==> config.mk <==
export PLATFORM = ihp-sg13g2
export DESIGN_NAME = stage2_message_framer
export DESIGN_NICKNAME = d
export VERILOG_FILES = /design/src/rtl/stage2_message_framer_pkg.sv /design/src/rtl/stage2_message_framer.sv
export SDC_FILE = /design/constraint.sdc
export NUM_CORES = 1
export LEC_CHECK = 0
export BUFFER_PORTS_ARGS = -buffer_cell sg13g2_buf_2
export CORE_AREA = 18 18 230 233
export DETAILED_ROUTE_END_ITERATION = 7
export DIE_AREA = 0 0 248 251
export SLEW_MARGIN = 20
export SYNTH_ARGS = -nofsm -noshare
export SYNTH_HDL_FRONTEND = slang
export SYNTH_SLANG_ARGS = --single-unit
==> constraint.sdc <==
create_clock -name clk -period 1.9 [get_ports clk]
set_clock_uncertainty 0.15 [all_clocks]
set_input_delay 0.095 -clock clk [delete_from_list [all_inputs] [get_ports clk]]
set_output_delay 0.095 -clock clk [all_outputs]
set_load 0.05 [all_outputs]
==> src/rtl/stage2_message_framer_pkg.sv <==
// Shared framer definitions: FSM state encoding, error codes and header byte counts,
// kept next to the stage-3 sequence-number width they must agree with.
package stage2_message_framer_pkg;

    localparam int packet_seq_num_data_bits = 64;

    localparam int SESSION_BYTES_DEFAULT = 10;
    localparam int COUNT_BYTES           = 2;
    localparam int BYTE_CNT_W            = 8;

    typedef enum logic [2:0] {
        ST_IDLE    = 3'd0,
        ST_SESSION = 3'd1,
        ST_SEQ     = 3'd2,
        ST_COUNT   = 3'd3,
        ST_LEN_HI  = 3'd4,
        ST_LEN_LO  = 3'd5,
        ST_PAYLOAD = 3'd6,
        ST_DROP    = 3'd7
    } fsm_state_e;

    typedef enum logic [1:0] {
        ERR_NONE  = 2'd0,
        ERR_TRUNC = 2'd1,
        ERR_TRAIL = 2'd2,
        ERR_SOP   = 2'd3
    } err_code_e;

endpackage

==> src/rtl/stage2_message_framer.sv <==
// Splits a byte stream of packets (session ID, sequence number, message count, then
// length-prefixed messages) into message payload bytes with header and error strobes.
module stage2_message_framer
    import stage2_message_framer_pkg::*;
#(
    parameter int SEQ_W         = packet_seq_num_data_bits,
    parameter int SESSION_BYTES = SESSION_BYTES_DEFAULT
) (
    input  logic             clk,
    input  logic             rst_n,
    input  logic             in_valid,
    input  logic [7:0]       in_data,
    input  logic             in_sop,
    input  logic             in_eop,
    output logic             msg_valid,
    output logic [7:0]       msg_data,
    output logic             msg_sop,
    output logic             msg_eop,
    output logic             message_en,
    output logic             hdr_valid,
    output logic [SEQ_W-1:0] hdr_seq_num,
    output logic [15:0]      hdr_msg_count,
    output logic             err_pulse,
    output logic [1:0]       err_code,
    output fsm_state_e       dbg_state
);

    localparam int SEQ_BYTES = SEQ_W / 8;
    localparam logic [BYTE_CNT_W-1:0] SESS_LAST  = BYTE_CNT_W'(SESSION_BYTES - 1);
    localparam logic [BYTE_CNT_W-1:0] SEQ_LAST   = BYTE_CNT_W'(SEQ_BYTES - 1);
    localparam logic [BYTE_CNT_W-1:0] COUNT_LAST = BYTE_CNT_W'(COUNT_BYTES - 1);

    fsm_state_e             state_q, state_d;
    logic [BYTE_CNT_W-1:0]  cnt_q, cnt_d;
    logic [SEQ_W-1:0]       seq_sh_q, seq_sh_d;
    logic [15:0]            cnt_sh_q, cnt_sh_d;
    logic [15:0]            msgs_left_q, msgs_left_d;
    logic [15:0]            len_left_q, len_left_d;
    logic [7:0]             len_hi_q, len_hi_d;
    logic                   first_q, first_d;
    logic                   trail_err_q, trail_err_d;

    logic                   msg_valid_q, msg_valid_d;
    logic [7:0]             msg_data_q, msg_data_d;
    logic                   msg_sop_q, msg_sop_d;
    logic                   msg_eop_q, msg_eop_d;
    logic                   message_en_q, message_en_d;
    logic                   hdr_valid_q, hdr_valid_d;
    logic [SEQ_W-1:0]       hdr_seq_q, hdr_seq_d;
    logic [15:0]            hdr_cnt_q, hdr_cnt_d;
    logic                   err_pulse_q, err_pulse_d;
    logic [1:0]             err_code_q, err_code_d;

    logic [15:0]            full_count;
    logic [15:0]            eff_count;
    logic [15:0]            full_len;
    logic                   last_byte;
    logic                   last_msg;
    logic                   trunc;

    always_comb begin
        state_d      = state_q;
        cnt_d        = cnt_q;
        seq_sh_d     = seq_sh_q;
        cnt_sh_d     = cnt_sh_q;
        msgs_left_d  = msgs_left_q;
        len_left_d   = len_left_q;
        len_hi_d     = len_hi_q;
        first_d      = first_q;
        trail_err_d  = trail_err_q;
        msg_valid_d  = 1'b0;
        msg_data_d   = msg_data_q;
        msg_sop_d    = 1'b0;
        msg_eop_d    = 1'b0;
        message_en_d = 1'b0;
        hdr_valid_d  = 1'b0;
        hdr_seq_d    = hdr_seq_q;
        hdr_cnt_d    = hdr_cnt_q;
        err_pulse_d  = 1'b0;
        err_code_d   = err_code_q;
        trunc        = 1'b0;

        full_count = {cnt_sh_q[7:0], in_data};
        eff_count  = (full_count == 16'hFFFF) ? 16'h0000 : full_count;
        full_len   = {len_hi_q, in_data};
        last_byte  = (len_left_q == 16'd1);
        last_msg   = (msgs_left_q == 16'd1);

        if (in_valid) begin
            if (in_sop) begin
                // Any sop restarts parsing; mid-packet it first closes what was open.
                if (state_q != ST_IDLE) begin
                    err_pulse_d = 1'b1;
                    err_code_d  = ERR_SOP;
                    if (state_q == ST_PAYLOAD && !first_q) begin
                        msg_eop_d = 1'b1;
                    end
                end
                seq_sh_d    = '0;
                cnt_sh_d    = '0;
                msgs_left_d = '0;
                len_left_d  = '0;
                first_d     = 1'b0;
                trail_err_d = 1'b0;
                if (in_eop) begin
                    state_d = ST_IDLE;
                    cnt_d   = '0;
                    if (state_q == ST_IDLE) begin
                        trunc = 1'b1;
                    end
                end else if (SESSION_BYTES > 1) begin
                    state_d = ST_SESSION;
                    cnt_d   = BYTE_CNT_W'(1);
                end else begin
                    state_d = ST_SEQ;
                    cnt_d   = '0;
                end
            end else begin
                case (state_q)
                    ST_IDLE: begin
                    end
                    ST_SESSION: begin
                        if (cnt_q == SESS_LAST) begin
                            state_d = ST_SEQ;
                            cnt_d   = '0;
                        end else begin
                            cnt_d = cnt_q + 1'b1;
                        end
                        trunc = in_eop;
                    end
                    ST_SEQ: begin
                        seq_sh_d = (seq_sh_q << 8) | SEQ_W'(in_data);
                        if (cnt_q == SEQ_LAST) begin
                            state_d = ST_COUNT;
                            cnt_d   = '0;
                        end else begin
                            cnt_d = cnt_q + 1'b1;
                        end
                        trunc = in_eop;
                    end
                    ST_COUNT: begin
                        cnt_sh_d = full_count;
                        if (cnt_q == COUNT_LAST) begin
                            hdr_valid_d = 1'b1;
                            hdr_seq_d   = seq_sh_q;
                            hdr_cnt_d   = full_count;
                            msgs_left_d = eff_count;
                            cnt_d       = '0;
                            if (eff_count != 16'd0) begin
                                state_d = ST_LEN_HI;
                                trunc   = in_eop;
                            end else begin
                                state_d = in_eop ? ST_IDLE : ST_DROP;
                            end
                        end else begin
                            cnt_d = cnt_q + 1'b1;
                            trunc = in_eop;
                        end
                    end
                    ST_LEN_HI: begin
                        len_hi_d = in_data;
                        state_d  = ST_LEN_LO;
                        trunc    = in_eop;
                    end
                    ST_LEN_LO: begin
                        if (full_len != 16'd0) begin
                            len_left_d = full_len;
                            first_d    = 1'b1;
                            state_d    = ST_PAYLOAD;
                            trunc      = in_eop;
                        end else begin
                            message_en_d = 1'b1;
                            msgs_left_d  = msgs_left_q - 16'd1;
                            if (last_msg) begin
                                state_d = in_eop ? ST_IDLE : ST_DROP;
                            end else begin
                                state_d = ST_LEN_HI;
                                trunc   = in_eop;
                            end
                        end
                    end
                    ST_PAYLOAD: begin
                        msg_valid_d = 1'b1;
                        msg_data_d  = in_data;
                        msg_sop_d   = first_q;
                        first_d     = 1'b0;
                        len_left_d  = len_left_q - 16'd1;
                        if (last_byte) begin
                            msg_eop_d    = 1'b1;
                            message_en_d = 1'b1;
                            msgs_left_d  = msgs_left_q - 16'd1;
                            if (last_msg) begin
                                state_d = in_eop ? ST_IDLE : ST_DROP;
                            end else begin
                                state_d = ST_LEN_HI;
                                trunc   = in_eop;
                            end
                        end else if (in_eop) begin
                            // Short message: close it for downstream, but it never counts.
                            msg_eop_d = 1'b1;
                            trunc     = 1'b1;
                        end
                    end
                    ST_DROP: begin
                        if (in_eop) begin
                            state_d = ST_IDLE;
                        end else if (!trail_err_q) begin
                            err_pulse_d = 1'b1;
                            err_code_d  = ERR_TRAIL;
                            trail_err_d = 1'b1;
                        end
                    end
                    default: begin
                        state_d = ST_IDLE;
                    end
                endcase

                if (trunc) begin
                    err_pulse_d = 1'b1;
                    err_code_d  = ERR_TRUNC;
                    state_d     = ST_IDLE;
                    cnt_d       = '0;
                end
            end
        end
    end

    always_ff @(posedge clk) begin
        if (!rst_n) begin
            state_q      <= ST_IDLE;
            cnt_q        <= '0;
            seq_sh_q     <= '0;
            cnt_sh_q     <= '0;
            msgs_left_q  <= '0;
            len_left_q   <= '0;
            len_hi_q     <= '0;
            first_q      <= 1'b0;
            trail_err_q  <= 1'b0;
            msg_valid_q  <= 1'b0;
            msg_data_q   <= '0;
            msg_sop_q    <= 1'b0;
            msg_eop_q    <= 1'b0;
            message_en_q <= 1'b0;
            hdr_valid_q  <= 1'b0;
            hdr_seq_q    <= '0;
            hdr_cnt_q    <= '0;
            err_pulse_q  <= 1'b0;
            err_code_q   <= '0;
        end else begin
            state_q      <= state_d;
            cnt_q        <= cnt_d;
            seq_sh_q     <= seq_sh_d;
            cnt_sh_q     <= cnt_sh_d;
            msgs_left_q  <= msgs_left_d;
            len_left_q   <= len_left_d;
            len_hi_q     <= len_hi_d;
            first_q      <= first_d;
            trail_err_q  <= trail_err_d;
            msg_valid_q  <= msg_valid_d;
            msg_data_q   <= msg_data_d;
            msg_sop_q    <= msg_sop_d;
            msg_eop_q    <= msg_eop_d;
            message_en_q <= message_en_d;
            hdr_valid_q  <= hdr_valid_d;
            hdr_seq_q    <= hdr_seq_d;
            hdr_cnt_q    <= hdr_cnt_d;
            err_pulse_q  <= err_pulse_d;
            err_code_q   <= err_code_d;
        end
    end

    assign msg_valid     = msg_valid_q;
    assign msg_data      = msg_data_q;
    assign msg_sop       = msg_sop_q;
    assign msg_eop       = msg_eop_q;
    assign message_en    = message_en_q;
    assign hdr_valid     = hdr_valid_q;
    assign hdr_seq_num   = hdr_seq_q;
    assign hdr_msg_count = hdr_cnt_q;
    assign err_pulse     = err_pulse_q;
    assign err_code      = err_code_q;
    assign dbg_state     = state_q;

endmodule

==> impl_metrics.toml, run 1 <==
[setup_path]
crit_family = "buffers and inverters"
cp_slowest_cell = "dlygate4sd3_1"
cp.depth = 9
startpoint_type = "input pin"
end_kind = "flip-flop"
cp.buffers_inverters = 3
reg2reg_depth = 10
path_max_fanout = 6
arrival_ps = 1850
cp_cell_sequence = "dlygate4sd3_1, buf_2, nor4_2, nand4_1, o21ai_1, a21o_2, buf_1, o21ai_1, a21oi_1"
required_ps = 1920
crit_type = "in -> reg"
cpMostUsedCell = "o21ai_1"
slowest_delay_ps = 390

[floorplanning]
tap-cell-count = 0
die_h_microns = 251
rows = 56
start_util_pct = 44.7
dieArea_sq_um = 62200
core_sq_um = 44800
die_w_microns = 248
io_pins = 112

[final_layout]
synthToLayoutAreaGrowth_pct = 22.1
drive_gt1_share_pct = 13.1
layout.nets = 1638
fin_area_sq_um = 24400
final_cells = 1624
final.fill_count = 2494
antennaDiodeCount = 0

[sta]
worstMarginPinSlew_ps = 313
fmax_mhz = 547
max_slew_margin_pct = 87.5
maxSlewViolCount = 0
drv_fanout = 0
fin_crit_ps = 1830
hold_viol = 0
setup_viol = 0
period_share_pct = 96.2

[cts]
htree_levels = 2
cts_buffer_depth = 3
cts_tree = "built"
cts_buffers = 33
cts_root_buf = "buf_8"
clkLatencyLatePin_ps = 310
clkSinkCount = 221
path_clk_slew_ps = 30

[drt]
drt_iter0_drc = 541
drc = 0
route.metal4.wl_microns = 1010
drt-pass1-iter-count = 4
vias_per_cell = 5.88
postRouteAntennaNets = 0
wl_per_cell_microns = 25.8
vias = 9554
drt-metal2-wl_microns = 21900
drt-total-wl_microns = 41900
route.metal3.wl_microns = 19000

[pwr]
p_clk_share_pct = 35.0
p_int_mw = 8.84
swShare_pct = 15.8
pwr-share-comb_pct = 4.6
p_per_area_nw_per_um2 = 430
seqPwrFrac_pct = 60.4
switchingPower_mw = 1.66
p_leak_nw = 1400
worst_ir_drop_vdd_uv = 19900

[synthesis]
ys_seq_elements = 221
synth.top_cell.area_share_pct = 54.1
synth_warnings = 1
synth-main-ff-cell = "dfrbpq_1"
netlist.top_cell.by_area = "dfrbpq_1"
yosysUniqueCellTypes = 41
synthesis.area_sq_um = 20000
syn_inst = 1178
synth.avg_cell_area_sq_um = 17.0
yosysSeqAreaShare_pct = 54.1
synth_area_leaders = "dfrbpq_1 (54%), a21oi_1 (6.0%), nand2_1 (5.0%)"

[global_routing]
grt.total_usage_pct = 8.76
antenna_found_initial = 0
grt_start_max_net_pins = 9
grt_pass1_wl_microns = 65100
grt_overflow = 0
grt_pass1_vias = 9687

[placement]
placed_area_sq_um = 22700
hpwl_microns = 32700
gp_congestion = 0.513
place_inst = 1568
io_buffers = 111

[run]
cap_violations = 0

[hold_path]
whs_path_depth = 1
hold_path_class = "reg -> reg"

[run_status]
outcome = "completed"
-- through the flow --
step	setup TNS (ps)	worst slack (ps)	hold slack (ps)	utilization [%]	power (mW)
finish	0	72.6	138	54.6	10.5
detailed placement	-4640	-103	139	50.6	6.84
floorplan	0	275	108	-	6.74
CTS	0	25.3	147	54.2	10.5
global placement	0	6.23	139	50.6	6.84
global route	-95.9	-23.8	161	54.6	10.8
-- area by class of cell --
type	instances	area [sq um]	share of cell area (%)
clock buffer	34	1410	5.77
inverter	19	107	0.438
multi-input combinational	832	7840	32.1
sequential	221	10800	44.3
tie	221	1600	6.56
timing repair buffer	297	2650	10.9
-- timing repair --
item	in CTS	in global routing
hold buffers	12	0
setup buffers	0	10
pin swaps	0	3
resized for setup	1	8
setup endpoints to repair	80	142
hold endpoints to repair	35	0
-- cells in the mapped netlist (10+ instances only) --
cell,n
a21oi_1,132
a221oi_1,16
a22oi_1,86
and2_1,19
buf_1,52
buf_2,18
buf_4,13
buf_8,19
dfrbpq_1,221
inv_1,17
nand2_1,137
nand2b_1,94
nand3_1,34
nand4_1,14
nor2_1,123
nor2b_1,13
nor3_1,26
nor4_1,12
o21ai_1,49
xnor2_1,10
-- registers in the layout, summed over array words and instances (netlist names), 2 cells and up --
register / cells
hdr_seq_num: 64
len_hi_q: 8
dbg_state: 3
cnt_sh_q: 8
msg_data: 8
msgs_left_q: 16
hdr_msg_count: 16
err_code: 2
cnt_q: 8
seq_sh_q: 64
len_left_q: 16
-- worst paths after layout --
path	slack, ps	start	to
worst max-delay path	70	in_data[4]	len_left_q[6]$_SDFFE_PN0P_
worst min-delay path	140	first_q$_SDFFE_PN0P_	msg_sop$_SDFF_PP0_
worst max register to register	120	cnt_q[6]$_SDFFE_PN0P_	hdr_seq_num[28]$_SDFFE_PN0P_
worst min register to register	140	first_q$_SDFFE_PN0P_	msg_sop$_SDFF_PP0_
-- metal layers --
layer   share of wire [%]  global-route usage (%)
Metal3                 45                    14.4
Metal5               0.11                       0
Metal2                 52                    21.4
Metal4                2.4                  0.0354
-- kinds of logic (layout without fill, tap and decap cells) --
kind of cell           Yosys count  in the layout  synth area share (%)
AO/OA/AOI/OAI                  297            297                  15.0
other                            1            221                0.0362
buffers and inverters          124            350                  6.94
XOR/XNOR                        10             10                 0.725
flip-flops                     221            221                  54.1
AND/OR/NAND/NOR                520            520                  22.8
multiplexers                     5              5                 0.453
-- power by group through the flow --
stage / sequential (mW) / clock, mW / combinational, mW
6_report: 6.35 / 3.68 / 0.480
5_1_grt: 6.35 / 3.89 / 0.529
4_1_cts: 6.35 / 3.72 / 0.456
3_5_place_dp: 6.40 / 0 / 0.438
3_3_place_gp: 6.40 / 0 / 0.437
2_1_floorplan: 6.41 / 0 / 0.330
-- cell usage in the layout, fill, tap and decap left out, types with 34 or more instances in the layout --
cell type / n
dfrbpq_1: 221
tiehi: 221
buf_1: 144
nand2_1: 137
a21oi_1: 132
buf_2: 128
nor2_1: 122
nand2b_1: 94
a22oi_1: 86
o21ai_1: 49
nand3_1: 34
Note: power is estimated with default switching activity, not from simulation.
==> run 2, diff against run 1 <==
SETUP_SLACK_MARGIN = 0.2   (was unset)
==> run 2 against run 1 <==
Against the previous run: hold slack got worse by 100 ps; global-route usage rose by 0.11 points; first-iteration DRC count rose by 13%; final area rose by 2.5%; critical endpoint is now msgs_left_q[10]$_SDFFE_PN0P_; largest cell class unchanged.
==> impl_metrics.toml, run 2 (same netlist as run 1, synthesis figures left out) <==
[run_status]
outcome = "completed"

[setup_path]
end_kind = "flip-flop"
required_ps = 1910
startpoint_type = "flip-flop"
cp-startpoint = "len_left_q[11]$_SDFFE_PN0P_"
reg2reg_from = "len_left_q[11]$_SDFFE_PN0P_"
crit_type = "reg -> reg"
path_max_fanout = 6
arrival_ps = 1680

[final_layout]
final_common_cell = "tiehi"
final_cells = 1654
antennaDiodeCount = 0
layout.nets = 1668
synthToLayoutAreaGrowth_pct = 25.1
drive_gt1_share_pct = 17.3
fin_area_sq_um = 25100
final_cell_mix = "tiehi (221), dfrbpq_1 (212), buf_2 (143)"
final_core_util_pct = 55.9

[drt]
postRouteAntennaNets = 0
drt-pass1-iter-count = 5
drt-total-wl_microns = 42700
vias_per_cell = 5.84
wl_per_cell_microns = 25.8
drc = 0
route.metal3.wl_microns = 19300
route.metal4.wl_microns = 1100
vias = 9654
drt_iter0_drc = 612
drt-metal2-wl_microns = 22300

[cts]
cts_buffers = 33
cts_tree = "built"
clkSinkCount = 221
path_clk_slew_ps = 30
cts_root_buf = "buf_8"
clkLatencyLatePin_ps = 310
cts_buffer_depth = 3
htree_levels = 2

[sta]
worst_slack_ps = 230
maxSlewViolCount = 0
max_slew_margin_pct = 86.7
worstMarginPinSlew_ps = 333
fin_crit_ps = 1670
hold_viol = 0
hold_ws_ps = 35.1
fmax_mhz = 599
rsz0062_at_grt = "yes"
setup_viol = 0
drv_fanout = 0
period_share_pct = 87.9

[pwr]
swShare_pct = 15.8
worst_ir_drop_vdd_uv = 17400
pwr-share-comb_pct = 4.9
seqPwrFrac_pct = 60.3
p_per_area_nw_per_um2 = 420
p_leak_nw = 1370
p_int_mw = 8.87
p_clk_share_pct = 34.8
switchingPower_mw = 1.66

[global_routing]
grt_pass1_vias = 9753
grt_overflow = 0
grt_start_max_net_pins = 9
antenna_found_initial = 0
grt.total_usage_pct = 8.87
grt_pass1_wl_microns = 65700

[hold_path]
hold_path_class = "in -> reg"
hp-start = "in_data[1]"

[floorplanning]
core_sq_um = 44800
die_w_microns = 248
dieArea_sq_um = 62200
io_pins = 112
rows = 56
die_h_microns = 251
start_util_pct = 44.7
tap-cell-count = 0

[placement]
dp_worst_setup_slack_ps = -103
placed_area_sq_um = 22700
hpwl_microns = 32700
place_inst = 1568
io_buffers = 111
gp_congestion = 0.513

[run]
cap_violations = 0
run 2: changes by cell type in the layout (fill, tap and decap cells not counted), moves of 9 or more:
| cell | before | now |
|---|---|---|
| dfrbpq_1 | 221 | 212 |
| buf_2 | 128 | 143 |
| a21oi_2 | 4 | 15 |
| a21oi_1 | 132 | 121 |
| dfrbpq_2 | 0 | 9 |
| buf_4 | 6 | 19 |
run 2: cell type report:
class	count	area, sq um
inverters	19	107
multi-input cells	832	8000
repair buffers	327	3100
clock buffers	34	1410
flip-flops and latches	221	10800
fillers	2471	19700
tie cells	221	1600
run 2: worst max-delay path, stage by stage, from the launching register on:
cell and delay [ps]:
dfrbpq_1 220, nor4_2 200, and4_2 250, nand3_1 130
nand3_1 110, a21o_2 160, buf_1 80, o21ai_1 50
a221oi_1 170
run 2: timing repair:
item                       CTS  global route
resized for setup           21            84
pin swaps                    7            26
hold endpoints to repair    35             0
setup endpoints to repair  182           194
hold buffers                13             0
setup buffers               11            28
run 2: worst paths after layout:
| path | slack, ps | cells past startpoint | to |
|---|---|---|---|
| max reg2reg | 230 | 8 | msgs_left_q[10]$_SDFFE_PN0P_ |
| max | 230 | 8 | msgs_left_q[10]$_SDFFE_PN0P_ |
| min | 40 | 4 | len_hi_q[1]$_SDFFE_PN0P_ |
| min reg2reg | 140 | 1 | msg_sop$_SDFF_PP0_ |
run 2: per-layer routing:
metal	track usage (%)	share of wire, %
Metal2	21.7	52
Metal3	14.5	45
Metal4	0.0354	2.6
Metal5	0	0
run 2: per-stage QoR:
| step | setup TNS, ps | power (mW) |
|---|---|---|
| floorplan | 0 | 6.74 |
| global placement | 0 | 6.84 |
| detailed placement | -4640 | 6.84 |
| CTS | 0 | 10.5 |
| global route | 0 | 10.8 |
| finish | 0 | 10.5 |
run 2: power by group through the flow:
stage / combinational, mW / clock, mW / sequential, mW
2_1_floorplan: 0.330 / 0 / 6.41
3_5_place_dp: 0.438 / 0 / 6.40
3_3_place_gp: 0.437 / 0 / 6.40
4_1_cts: 0.473 / 3.72 / 6.35
5_1_grt: 0.563 / 3.89 / 6.35
6_report: 0.513 / 3.67 / 6.35
==> run 3, diff against run 2 <==
ABC_AREA = 1   (was unset)
CORE_AREA = 18 18 217 220   (was 18 18 230 233)
DIE_AREA = 0 0 235 238   (was 0 0 248 251)
PLACE_DENSITY = 0.71   (was unset)
==> run 3 against run 2 <==
Against the previous run: critical path depth grew 11; final area decreased by 2.4%; sequential power is 2% higher; total power is 4.6% higher; die area fell by 10%; largest cell class unchanged; routed wire length shrank 7.9%; hold slack better by 39 ps; utilization up 5.5 points; register-to-register slack worse by 20 ps; sequential share of layout area increased by 1.1 points; sequential cell count is the same.
==> impl_metrics.toml, run 3 <==
[global_routing]
grt_start_max_net_pins = 9
grt_overflow = 0
grt_pass1_wl_microns = 59700
grt.total_usage_pct = 8.81
antenna_found_initial = 0
grt_pass1_vias = 9183

[hold_path]
hold_path_class = "in -> reg"

[floorplanning]
rows = 53
die_h_microns = 238
io_pins = 112
dieArea_sq_um = 55900
start_util_pct = 49.1
core_sq_um = 39800
die_w_microns = 235
tap-cell-count = 0

[sta]
fin_crit_ps = 1710
hold_viol = 0
setup_viol = 0
drv_fanout = 0
period_share_pct = 90.2
fmax_mhz = 584
rsz0062_at_grt = "yes"
maxSlewViolCount = 0
worstMarginPinSlew_ps = 332
tns_ps = 0
max_slew_margin_pct = 86.7

[synthesis]
yosysUniqueCellTypes = 33
netlist.top_cell.by_area = "dfrbpq_1"
synth_area_leaders = "dfrbpq_1 (55%), a21oi_1 (6.4%), o21ai_1 (6.3%)"
synthTopCellsByCount = "dfrbpq_1 (221), nor2_1 (141), a21oi_1 (139)"
synthesis.area_sq_um = 19600
synth.most_common_cell = "dfrbpq_1"
yosysSeqAreaShare_pct = 55.4
synth.avg_cell_area_sq_um = 16.2
ys_seq_elements = 221
syn_inst = 1210
synth_warnings = 1
synth.top_cell.area_share_pct = 55.4
synth-main-ff-cell = "dfrbpq_1"

[cts]
cts_buffer_depth = 3
path_clk_slew_ps = 30
clkLatencyLatePin_ps = 300
cts_tree = "built"
htree_levels = 2
cts_buffers = 33
cts_root_buf = "buf_8"
clkSinkCount = 221

[setup_path]
startpoint_type = "input pin"
crit_type = "in -> reg"
path_max_fanout = 5
required_ps = 1940
end_kind = "flip-flop"
arrival_ps = 1750

[drt]
route.metal4.wl_microns = 1590
vias_per_cell = 5.62
drt-metal2-wl_microns = 21500
highest_layer = "Metal4"
drt-total-wl_microns = 39300
vias = 9378
postRouteAntennaNets = 0
drt-pass1-iter-count = 6
drt_iter0_drc = 590
route.metal3.wl_microns = 16200
wl_per_cell_microns = 23.5
drc = 0

[final_layout]
synthToLayoutAreaGrowth_pct = 25.1
final_cell_mix = "tiehi (221), dfrbpq_1 (206), a21oi_1 (138)"
antennaDiodeCount = 0
final_cells = 1668
layout.nets = 1682
drive_gt1_share_pct = 18.9
final_common_cell = "tiehi"

[pwr]
worst_ir_drop_vdd_uv = 6180
p_per_area_nw_per_um2 = 450
switchingPower_mw = 1.92
swShare_pct = 17.5
p_int_mw = 9.09
pwr-share-comb_pct = 8.1
p_clk_share_pct = 33.2
seqPwrFrac_pct = 58.7
p_leak_nw = 1090

[run_status]
outcome = "completed"

[run]
cap_violations = 0

[placement]
hpwl_microns = 29900
gp_congestion = 0.511
io_buffers = 111
place_inst = 1571
-- run 3: cell types whose count changed after synthesis, moves of 15 or more --
cell,change
and2_1,-16
inv_1,+112
nand2_1,-55
nand2_2,+30
nand2b_1,-90
nor2_1,+18
nor2_2,+34
nor3_1,-15
o21ai_1,+87
-- run 3: per-stage QoR --
| step | power (mW) | cell area, sq um | hold WS, ps | util (%) | setup WS (ps) |
|---|---|---|---|---|---|
| final | 11.0 | 24500 | 74.3 | 61.4 | 187 |
| after global routing | 11.3 | 24500 | 59.6 | 61.4 | 88.2 |
| after CTS | 10.9 | 23800 | 137 | 59.8 | 208 |
| after detailed placement | 7.25 | 22100 | 128 | 55.5 | 117 |
| after global placement | 7.24 | 22100 | 126 | 55.5 | 159 |
| after floorplan | 7.10 | 21200 | 113 | - | 240 |
-- run 3: area by class of cell --
type / count / area (sq um)
clock buffers: 34 / 1410
fillers: 2090 / 15400
inverters: 142 / 827
multi-input cells: 762 / 7110
flip-flops and latches: 221 / 10900
tie cells: 221 / 1600
repair buffers: 288 / 2650
-- run 3: worst paths after layout --
kind,from,endpoint,slack (ps),cells past startpoint
max,in_data[3],dbg_state[0]$_SDFFE_PN0P_,190,19
min,in_data[0],len_left_q[0]$_SDFFE_PN0P_,70,4
max reg2reg,len_left_q[9]$_SDFFE_PN0P_,dbg_state[0]$_SDFFE_PN0P_,210,15
min reg2reg,hdr_seq_num[48]$_SDFFE_PN0P_,hdr_seq_num[48]$_SDFFE_PN0P_,130,2
-- run 3: kinds of logic after synthesis --
kind of cell / after synthesis / synth area share [%]
compound gates: 377 / 18.5
simple gates: 369 / 15.9
buf+inv: 226 / 8.93
flops: 221 / 55.4
xor+xnor: 16 / 1.19
other cells: 1 / 0.0371
-- run 3: timing repair --
action / 4_1_cts / 5_1_grt
hold buffers: 14 / 0
pin swaps: 4 / 32
setup buffers: 7 / 42
gates resized for setup: 5 / 86
endpoints found under the setup margin: 78 / 154
hold endpoints to repair: 41 / 0
-- run 3: routing by layer --
layer | GRT usage, % | vias to the layer above
Metal1 | - | 4902
Metal2 | 22.7 | 4217
Metal3 | 13.2 | 259
Metal4 | 0.267 | 0
Metal5 | 0 | -
-- run 3: power groups by stage --
stage / logic (mW) / registers (mW) / clock network [mW]
after global placement: 0.731 / 6.51 / 0
after detailed placement: 0.739 / 6.51 / 0
final: 0.888 / 6.47 / 3.66
after global routing: 0.970 / 6.47 / 3.86
after CTS: 0.766 / 6.46 / 3.70
after floorplan: 0.579 / 6.52 / 0
-- run 3: worst max-delay path, cell delays in order --
cell           delay (ps)
dlygate4sd3_1         390
buf_8                 100
nor2_2                 50
nand2_1                60
inv_1                  50
nand2_2                80
inv_2                  40
nand2_2                40
nand2_2                40
inv_2                  30
nor2_2                 60
nand3_1               120
nand2_2                90
buf_8                  90
nand3_1               120
nand2_2               120
nand2_2                80
nand2_2                40
nor2_2                 40
